### src/rtl/neuron_mac.sv
// Pipelined signed multiply-accumulate for one neuron dot product, streamed under valid/ready.
// Build option MAC_SATURATE_EN: clamp the accumulator on signed overflow instead of wrapping.
module neuron_mac #(
  parameter int A_W   = 8,
  parameter int B_W   = 8,
  parameter int ACC_W = 32,
  parameter int CNT_W = 10
) (
  input  logic             clk,
  input  logic             rst,
  input  logic             in_valid,
  output logic             in_ready,
  input  logic [A_W-1:0]   in_a,
  input  logic [B_W-1:0]   in_b,
  input  logic             in_last,
  output logic             out_valid,
  input  logic             out_ready,
  output logic [ACC_W-1:0] out_sum,
  output logic [CNT_W-1:0] out_count,
  output logic             out_ovf
);

  localparam int P_W = A_W + B_W;
  localparam int EXT_W = ACC_W + 1 - P_W;
  localparam logic [CNT_W-1:0] CNT_ONE = {{(CNT_W-1){1'b0}}, 1'b1};
  localparam logic signed [ACC_W-1:0] ACC_MAX = {1'b0, {(ACC_W-1){1'b1}}};
  localparam logic signed [ACC_W-1:0] ACC_MIN = {1'b1, {(ACC_W-1){1'b0}}};

  logic signed [P_W-1:0]   r_p;
  logic                    r_p_vld;
  logic                    r_p_last;
  logic signed [ACC_W-1:0] r_acc;
  logic [CNT_W-1:0]        r_cnt;
  logic                    r_ovf;
  logic                    r_out_valid;
  logic signed [ACC_W-1:0] r_out_sum;
  logic [CNT_W-1:0]        r_out_count;
  logic                    r_out_ovf;

  logic                    w_en;
  logic signed [ACC_W:0]   w_s;
  logic                    w_ovf;
  logic signed [ACC_W-1:0] w_next;
  logic [CNT_W-1:0]        w_cnt_inc;

  // A pending result that is not being taken freezes the whole pipeline.
  assign w_en      = ~r_out_valid | out_ready;
  assign in_ready  = w_en & ~rst;
  assign w_s       = {r_acc[ACC_W-1], r_acc} + {{EXT_W{r_p[P_W-1]}}, r_p};
  assign w_ovf     = w_s[ACC_W] ^ w_s[ACC_W-1];
  assign w_cnt_inc = r_cnt + CNT_ONE;

  assign out_valid = r_out_valid;
  assign out_sum   = r_out_sum;
  assign out_count = r_out_count;
  assign out_ovf   = r_out_ovf;

  // Next accumulator value: wrapped sum, or clamped and held once saturated.
  always_comb begin
    w_next = w_s[ACC_W-1:0];
`ifdef MAC_SATURATE_EN
    if (r_ovf) begin
      w_next = r_acc;
    end else if (w_ovf) begin
      w_next = w_s[ACC_W] ? ACC_MIN : ACC_MAX;
    end else begin
      w_next = w_s[ACC_W-1:0];
    end
`endif
  end

  // Multiply stage, accumulate stage and result register.
  always_ff @(posedge clk) begin
    if (rst) begin
      r_p         <= '0;
      r_p_vld     <= 1'b0;
      r_p_last    <= 1'b0;
      r_acc       <= '0;
      r_cnt       <= '0;
      r_ovf       <= 1'b0;
      r_out_valid <= 1'b0;
      r_out_sum   <= '0;
      r_out_count <= '0;
      r_out_ovf   <= 1'b0;
    end else if (w_en) begin
      r_p      <= $signed(in_a) * $signed(in_b);
      r_p_vld  <= in_valid;
      r_p_last <= in_last & in_valid;
      // A last element retires the vector and clears state for the next one in the same edge.
      if (r_p_vld && r_p_last) begin
        r_out_valid <= 1'b1;
        r_out_sum   <= w_next;
        r_out_count <= w_cnt_inc;
        r_out_ovf   <= r_ovf | w_ovf;
        r_acc       <= '0;
        r_cnt       <= '0;
        r_ovf       <= 1'b0;
      end else if (r_p_vld) begin
        r_out_valid <= 1'b0;
        r_acc       <= w_next;
        r_cnt       <= w_cnt_inc;
        r_ovf       <= r_ovf | w_ovf;
      end else begin
        r_out_valid <= 1'b0;
      end
    end else begin
      r_p_vld <= r_p_vld;
    end
  end

endmodule

### config.mk
export PLATFORM = ihp-sg13g2
export DESIGN_NAME = neuron_mac
export DESIGN_NICKNAME = d
export VERILOG_FILES = /design/src/rtl/neuron_mac.sv
export SDC_FILE = /design/constraint.sdc
export NUM_CORES = 1
export LEC_CHECK = 0
export BUFFER_PORTS_ARGS = -buffer_cell sg13g2_buf_4
export CAP_MARGIN = 5
export CORE_MARGIN = 25
export CORE_UTILIZATION = 57
export DETAILED_ROUTE_END_ITERATION = 16
export PLACE_DENSITY_LB_ADDON = 0.15
export SETUP_SLACK_MARGIN = 0.5
export SYNTH_ARGS = -nofsm -noshare
export SYNTH_HDL_FRONTEND = slang
export SYNTH_SLANG_ARGS = --single-unit
### constraint.sdc
create_clock -name clk -period 2.7 [get_ports clk]
set_input_delay 0.27 -clock clk [delete_from_list [all_inputs] [get_ports clk]]
set_output_delay 0.27 -clock clk [all_outputs]
set_load 0.01 [all_outputs]
### ihp-sg13g2_excerpts/config.mk
# Excerpt of ihp-sg13g2/config.mk
# A value set with ?= is a default, which the design's own settings replace.
export DONT_USE_CELLS += \
sg13g2_lgcp_1 \
sg13g2_sighold \
sg13g2_slgcp_1 \
sg13g2_dfrbp_2
export CORE_MARGIN ?= 17.5
export PLACE_DENSITY ?= 0.65
export MIN_ROUTING_LAYER    ?= Metal2
export MAX_ROUTING_LAYER    ?= Metal5
### ihp-sg13g2_excerpts/tech.lef
# Excerpt of ihp-sg13g2/lef/sg13g2_tech.lef
LAYER Metal1
  TYPE ROUTING ;
  DIRECTION HORIZONTAL ;
  PITCH 0.42 ;
  WIDTH 0.16 ;
END Metal1
LAYER Metal2
  TYPE ROUTING ;
  DIRECTION VERTICAL ;
  PITCH 0.48 ;
  WIDTH 0.20 ;
END Metal2
LAYER Metal3
  TYPE ROUTING ;
  DIRECTION HORIZONTAL ;
  PITCH 0.42 ;
  WIDTH 0.20 ;
END Metal3
LAYER Metal4
  TYPE ROUTING ;
  DIRECTION VERTICAL ;
  PITCH 0.48 ;
  WIDTH 0.20 ;
END Metal4
LAYER Metal5
  TYPE ROUTING ;
  DIRECTION HORIZONTAL ;
  PITCH 0.42 ;
  WIDTH 0.20 ;
END Metal5
# Excerpt of ihp-sg13g2/lef/sg13g2_stdcell.lef
SITE CoreSite
  CLASS CORE ;
  SIZE 0.48 BY 3.78 ;
END CoreSite
### ihp-sg13g2_excerpts/setRC.tcl
# Excerpt of ihp-sg13g2/setRC.tcl
# kohm/um and pF/um, for estimates until the routed wires are extracted.
set_layer_rc -layer Metal2 -resistance 2.53519E-03 -capacitance 1.69121E-04
set_layer_rc -layer Metal3 -resistance 1.54329E-03 -capacitance 1.82832E-04
set_layer_rc -layer Metal4 -resistance 6.31424E-04 -capacitance 1.66454E-04
set_layer_rc -layer Metal5 -resistance 6.84051E-04 -capacitance 8.57431E-05
set_wire_rc -signal -resistance 2.07259E-03 -capacitance 1.73072E-04
set_wire_rc -clock -resistance 2.48603E-03 -capacitance 1.44812E-04
### ihp-sg13g2_excerpts/cells.lib
/* Excerpt of the cell library that the flow read, with its values unchanged. Cells: for some kinds
   of gate, the type with the most total area after synthesis. Some cells of the worst setup path
   after synthesis are included. Delay tables are given for some arcs of that path, cut to the rows
   and columns near its slews and loads. Of an arc's conditions, only those that set its delay on
   the path are kept. Other cells, attributes and tables are omitted. */
/* ihp-sg13g2/lib/sg13g2_stdcell_typ_1p20V_25C.lib */
library (sg13g2_stdcell_typ_1p20V_25C) {
  delay_model : table_lookup;
  capacitive_load_unit (1,pf);
  leakage_power_unit : "1pW";
  time_unit : "1ns";
  voltage_unit : "1V";
  input_threshold_pct_fall : 50;
  input_threshold_pct_rise : 50;
  nom_temperature : 25;
  nom_voltage : 1.2;
  output_threshold_pct_fall : 50;
  output_threshold_pct_rise : 50;
  slew_lower_threshold_pct_fall : 20;
  slew_lower_threshold_pct_rise : 20;
  slew_upper_threshold_pct_fall : 80;
  slew_upper_threshold_pct_rise : 80;
  operating_conditions (sg13g2_stdcell_typ_1p20V_25C) {
    process : 1;
    temperature : 25;
    voltage : 1.2;
  }
  lu_table_template (TIMING_DELAY_7x7ds1) {
    variable_1 : input_net_transition;
    variable_2 : total_output_net_capacitance;
  }
  cell (sg13g2_a22oi_1) {
    area : 10.8486;
    pin (Y) {
      direction : "output";
      function : "!((A1*A2)+(B1*B2))";
      timing () {
        related_pin : "B1";
        timing_sense : negative_unate;
        timing_type : combinational;
        when : "(A1 * !A2)";
        cell_fall (TIMING_DELAY_7x7ds1) {
          index_1 ("0.0186, 0.0966");
          index_2 ("0.001, 0.0234");
          values ( \
            "0.0392895, 0.132523", \
            "0.0650739, 0.169775" \
          );
        }
      }
    }
    pin (A1) {
      direction : "input";
      capacitance : 0.00310361;
    }
    pin (A2) {
      direction : "input";
      capacitance : 0.00309569;
    }
    pin (B1) {
      direction : "input";
      capacitance : 0.00303787;
    }
    pin (B2) {
      direction : "input";
      capacitance : 0.00301539;
    }
  }
  cell (sg13g2_and2_1) {
    area : 9.072;
    pin (X) {
      direction : "output";
      function : "(A*B)";
      timing () {
        related_pin : "B";
        timing_sense : positive_unate;
        timing_type : combinational;
        cell_fall (TIMING_DELAY_7x7ds1) {
          index_1 ("0.0186, 0.0966, 0.174");
          index_2 ("0.001, 0.0234");
          values ( \
            "0.0614448, 0.117965", \
            "0.0973659, 0.155017", \
            "0.120862, 0.179861" \
          );
        }
      }
    }
    pin (A) {
      direction : "input";
      capacitance : 0.00254256;
    }
    pin (B) {
      direction : "input";
      capacitance : 0.00253612;
    }
  }
  cell (sg13g2_buf_4) {
    area : 14.5152;
    pin (X) {
      direction : "output";
      function : "A";
      timing () {
        related_pin : "A";
        timing_sense : positive_unate;
        timing_type : combinational;
        cell_fall (TIMING_DELAY_7x7ds1) {
          index_1 ("0.0186, 0.0966");
          index_2 ("0.001, 0.0936");
          values ( \
            "0.0624446, 0.126646", \
            "0.0998451, 0.165055" \
          );
        }
      }
    }
    pin (A) {
      direction : "input";
      capacitance : 0.00370215;
    }
  }
  cell (sg13g2_dfrbpq_1) {
    area : 48.9888;
    cell_leakage_power : 510.516;
    pin (Q) {
      direction : "output";
      function : "IQ";
    }
    pin (CLK) {
      direction : "input";
      capacitance : 0.00276968;
    }
    pin (D) {
      direction : "input";
      capacitance : 0.00141962;
    }
    pin (RESET_B) {
      direction : "input";
      capacitance : 0.00508666;
    }
    ff (IQ,IQN) {
      clear : "RESET_B'";
      clocked_on : "CLK";
      next_state : "D";
    }
  }
  cell (sg13g2_nand2_1) {
    area : 7.2576;
    cell_leakage_power : 81.2456;
    pin (Y) {
      direction : "output";
      function : "!(A*B)";
    }
    pin (A) {
      direction : "input";
      capacitance : 0.00288593;
    }
    pin (B) {
      direction : "input";
      capacitance : 0.00297812;
    }
  }
  cell (sg13g2_nand2b_1) {
    area : 9.072;
    pin (Y) {
      direction : "output";
      function : "!(!A_N*B)";
      timing () {
        related_pin : "A_N";
        timing_sense : positive_unate;
        timing_type : combinational;
        cell_rise (TIMING_DELAY_7x7ds1) {
          index_1 ("0.0186, 0.0966, 0.174");
          index_2 ("0.001, 0.0234, 0.039");
          values ( \
            "0.0520899, 0.117563, 0.161084", \
            "0.0854411, 0.151485, 0.195193", \
            "0.106475, 0.173123, 0.216762" \
          );
        }
      }
    }
    pin (A_N) {
      direction : "input";
      capacitance : 0.00224218;
    }
    pin (B) {
      direction : "input";
      capacitance : 0.00302537;
    }
  }
  cell (sg13g2_or4_1) {
    area : 14.5152;
    pin (X) {
      direction : "output";
      function : "(A+B+C+D)";
      timing () {
        related_pin : "B";
        timing_sense : positive_unate;
        timing_type : combinational;
        cell_fall (TIMING_DELAY_7x7ds1) {
          index_1 ("0.0186, 0.0966, 0.174");
          index_2 ("0.001, 0.0234");
          values ( \
            "0.181325, 0.268258", \
            "0.207851, 0.294941", \
            "0.227657, 0.315357" \
          );
        }
      }
    }
    pin (A) {
      direction : "input";
      capacitance : 0.00258785;
    }
    pin (B) {
      direction : "input";
      capacitance : 0.00249715;
    }
    pin (C) {
      direction : "input";
      capacitance : 0.00246439;
    }
    pin (D) {
      direction : "input";
      capacitance : 0.00238229;
    }
  }
  cell (sg13g2_xnor2_1) {
    area : 14.5152;
    cell_leakage_power : 194.767;
    pin (Y) {
      direction : "output";
      function : "!(A^B)";
    }
    pin (A) {
      direction : "input";
      capacitance : 0.00562179;
    }
    pin (B) {
      direction : "input";
      capacitance : 0.00508831;
    }
  }
}
== Use of the excerpt's cells after synthesis ==
{| class="wikitable"
|+ Cells by type
! library cell !! count !! total area (um^2)
|-
| dfrbpq_1 || 105 || 5,143.8
|-
| xnor2_1 || 111 || 1,611.2
|-
| nand2_1 || 176 || 1,277.3
|-
| a22oi_1 || 70 || 759.4
|-
| nand2b_1 || 34 || 308.4
|-
| and2_1 || 24 || 217.7
|-
| buf_4 || 7 || 101.6
|-
| or4_1 || 3 || 43.5
|-
| other types (28) || 817 || 7,725.7
|-
| total || 1,347 || 17,188.8
|}

== Slew, load and delay along the worst setup path after synthesis ==
Ideal clock, no wire load.

* Path kind: input -> register
* Input arrival: 0.2700 ns

{| class="wikitable"
|+ Arc by arc
! library cell !! timing arc !! edges !! input slew (ns) !! output load (pF) !! cell delay (ns) !! arrival at the output (ns)
|-
| buf_4 || A->X || rise->rise || 0.0000 || 0.0226 || 0.0785 || 0.3485
|-
| and2_1 || A->X || rise->rise || 0.0390 || 0.0039 || 0.0835 || 0.4320
|-
| buf_4 || A->X || rise->rise || 0.0304 || 0.0198 || 0.0925 || 0.5246
|-
| a22oi_1 || B1->Y || rise->fall || 0.0374 || 0.0022 || 0.0508 || 0.5754
|-
| or2_1 || B->X || fall->fall || 0.0560 || 0.0036 || 0.1088 || 0.6842
|-
| buf_4 || A->X || fall->fall || 0.0302 || 0.0284 || 0.0871 || 0.7712
|-
| xnor2_1 || A->Y || fall->fall || 0.0367 || 0.0051 || 0.0970 || 0.8682
|-
| xnor2_1 || B->Y || fall->rise || 0.0524 || 0.0201 || 0.1754 || 1.0437
|-
| xnor2_1 || A->Y || rise->rise || 0.1960 || 0.0113 || 0.1718 || 1.2154
|-
| xor2_1 || B->X || rise->rise || 0.1371 || 0.0056 || 0.1445 || 1.3599
|-
| xnor2_1 || A->Y || rise->rise || 0.0789 || 0.0144 || 0.1567 || 1.5167
|-
| a21oi_1 || A2->Y || rise->fall || 0.1615 || 0.0025 || 0.0960 || 1.6126
|-
| and2_1 || B->X || fall->fall || 0.0525 || 0.0055 || 0.0885 || 1.7011
|-
| or4_1 || B->X || fall->fall || 0.0303 || 0.0089 || 0.2159 || 1.9170
|-
| o21ai_1 || A1->Y || fall->rise || 0.0608 || 0.0118 || 0.1585 || 2.0754
|-
| a21o_2 || A2->X || rise->rise || 0.1530 || 0.0082 || 0.1552 || 2.2306
|-
| and4_1 || D->X || rise->rise || 0.0376 || 0.0023 || 0.1512 || 2.3818
|-
| nand2b_1 || A_N->Y || rise->rise || 0.0366 || 0.0014 || 0.0610 || 2.4428
|}

* Arrival time: 2.4428 ns
* Data required time: 2.5803 ns
* Slack: 0.1375 ns

==> flow_summary_export.csv <==
group,metric,value,unit
setup_path,crit_start,"r_p[0]",
routing,drtIter0Drc,603,
run_status,status,"complete, but fails checks",
final_layout,fin_nets,1677,
logic_synthesis,synth_xor_area_frac,0.135,
clock_tree,clk_pin_slew_worst_paths,30,ps
logic_synthesis,ys_ff_latch,105,
sta,setup_slack,237,ps
placement,dpl.hpwl,25400,um
routing,viasPerCell,5.84,
final_layout,synthToLayoutAreaGrowth,22.2,%
logic_synthesis,postSynthCellCount,1347,
routing,routed_wl,34400,um
clock_tree,cts_root_buf,"buf_8",
setup_path,cp-end-kind,"register",
setup_path,cp_slowest_stage_delay,200,ps
setup_path,crit_required,2880,ps
routing,drt-pass1-iter-count,4,
placement,portBuffers,65,
clock_tree,numClockSinks,105,
routing,wl_per_cell,20.7,um
power,power,6.26,mW
sta,finalHoldViolCount,0,
logic_synthesis,synth_top_cell_area_share,0.299,
sta,setup_viol,0,
logic_synthesis,ys.flop_type,"dfrbpq_1",
sta,period_needed,2460,ps
power,ir_drop,8570,uV
clock_tree,hold_buffers,0,
clock_tree,cts_inserted_buffers,17,
logic_synthesis,synth_area_per_cell,12.8,um2
global_routing,grt_pass1_wl,53900,um
clock_tree,cts_max_level,4,
sta,finalCritPeriodShare,0.912,
setup_path,rr_startpoint,"r_p[0]",
power,leakagePower,646,nW
logic_synthesis,synth-simple-area-share,0.271,
floorplanning,io_pins,66,
hold_path,worstHoldStart,"rst",
clock_tree,clock_path_buffers,2,
final_layout,diodes,0,
routing,ant_nets,0,
routing,drcViolationCount,0,
floorplanning,rows,45,
logic_synthesis,netlist_area,17200,um2
sta,fmax,406,MHz
setup_path,crit_fanout,5,
sta,tns,0,ps
setup_path,timing_worst_setup_path_type,"reg -> reg",
sta,slew_viol_final,0,
final_layout,utilization,0.715,
sta,fin_skew,8.74,ps
clock_tree,cts_tree,"built",
run,maxCapViolations,0,
logic_synthesis,yosys-mux-area-fraction,0.0148,
sta,relSlewSlack,0.851,
floorplanning,die_y,224,um
setup_path,crit_arrival,2640,ps
global_routing,antenna_found_initial,0,
logic_synthesis,synth_compound_area_frac,0.198,
logic_synthesis,ys.warnings.count,1,
floorplanning,start_util,0.585,
floorplanning,die_x,224,um
floorplanning,core_area,29400,um2
floorplanning,tap_cells,0,
logic_synthesis,yosysSeqAreaShare,0.299,
setup_path,crit_path_frequent_cell,"buf_1",
setup_path,cp_slowest_cell,"dfrbpq_2",
sta,rsz0062_at_grt,"true",
global_routing,grt_pass1_vias,8990,
logic_synthesis,synth.area.top_cells,"dfrbpq_1 (30%), xnor2_1 (9.4%), nand2_1 (7.4%)",
setup_path,crit_buf_inv,18,
routing,num_vias,9700,
logic_synthesis,synth_cell_types,36,
clock_tree,clkLatencyLatePin,300,ps
floorplanning,die_area,50000,um2
sta,tightestPinTransition,375,ps
logic_synthesis,yosysTopAreaCell,"dfrbpq_1",
logic_synthesis,ys_top_cells_by_count,"nand2_1 (176), nor2_1 (139), xnor2_1 (111)",
setup_path,critPathTopFamily,"buffers and inverters",
global_routing,grt_max_degree,17,
logic_synthesis,yosys.cell_count.top_type,"nand2_1",
hold_path,hp-class,"in -> reg",
placement,gp_congestion,0.491,
final_layout,filler_cell_count,1467,
global_routing,grt_overflow,0,
placement,place_ws,38.4,ps
sta,drv_fanout,1,
global_routing,grt_usage,0.0862,
final_layout,drive_above_1_share,0.128,
setup_path,start_kind,"register",
logic_synthesis,synth_comb_area_leader,"simple AND/OR/NAND/NOR gates",
power,powerDensity,298,nW/um2
run_status,violations,"fanout limit",
-- kinds of logic after synthesis --
family,Yosys count
flip-flops,105
AO/OA/AOI/OAI,337
buffers and inverters,177
XOR/XNOR,160
other,1
multiplexers,14
AND/OR/NAND/NOR,553
-- worst paths after layout --
path / endpoint / slack [ps] / cells after the start
max: out_sum[3] / 240 / 25
min: r_acc[31] / 140 / 2
max reg2reg: out_sum[3] / 240 / 25
min reg2reg: r_ovf / 290 / 2
-- flip-flops by register name, summed over array words and instances, names as in the netlist --
name	cells
out_sum	32
r_acc	32
r_p	16
out_count	10
r_cnt	10
out_ovf	1
out_valid	1
r_ovf	1
r_p_last	1
r_p_vld	1
-- layout by cell type, fill, tap and decap left out, types with 11 or more instances in the layout --
master	instances
a21o_1	36
a21oi_1	93
a21oi_2	17
a221oi_1	15
a22oi_1	70
and2_1	21
buf_1	200
buf_16	17
buf_2	36
buf_4	66
buf_8	12
dfrbpq_1	99
inv_1	55
mux2_1	12
nand2_1	167
nand2_2	11
nand2b_1	33
nand3_1	32
nand4_1	15
nor2_1	127
nor2_2	13
nor3_1	31
nor3_2	13
o21ai_1	104
or2_1	21
or3_1	11
tiehi	105
xnor2_1	111
xor2_1	49
-- power by group --
part	switching, mW	total (mW)	internal [mW]
Sequential	0.164	2.53	2.37
Clock	0.461	1.36	0.895
Combinational	1.27	2.38	1.11
-- per-layer routing --
layer	routed length, um	vias up	track usage
Metal1	-	5150	-
Metal2	18500	4244	0.227
Metal5	1	-	0
Metal3	14100	304	0.127
Metal4	1720	2	0.000861
-- metrics by stage --
stage | cell area [um2] | hold slack, ps | instances
3_5_place_dp | 18700 | 281 | 1514
2_1_floorplan | 18000 | 265 | 1451
5_1_grt | 21000 | 114 | 1661
3_3_place_gp | 18700 | 278 | 1514
6_report | 21000 | 137 | 1661
4_1_cts | 20100 | 122 | 1600
-- final cells by class --
type | instances | area, um2 | share of cell area
multi-input combinational | 1064 | 11000 | 0.523
sequential | 105 | 5150 | 0.245
timing repair buffer | 314 | 3040 | 0.145
tie | 105 | 762 | 0.0363
clock buffer | 17 | 749 | 0.0357
inverter | 49 | 269 | 0.0128
clock inverter | 7 | 38.1 | 0.00181
-- repair_timing --
action                                  4_1_cts  5_1_grt
pin swaps                                    41      100
endpoints found under the setup margin       38       47
gates cloned                                  0        0
setup buffers                                62       61
endpoints found under the hold margin         0        0
resized for setup                            31       92
No activity file was read; power rests on OpenSTA's default activity.
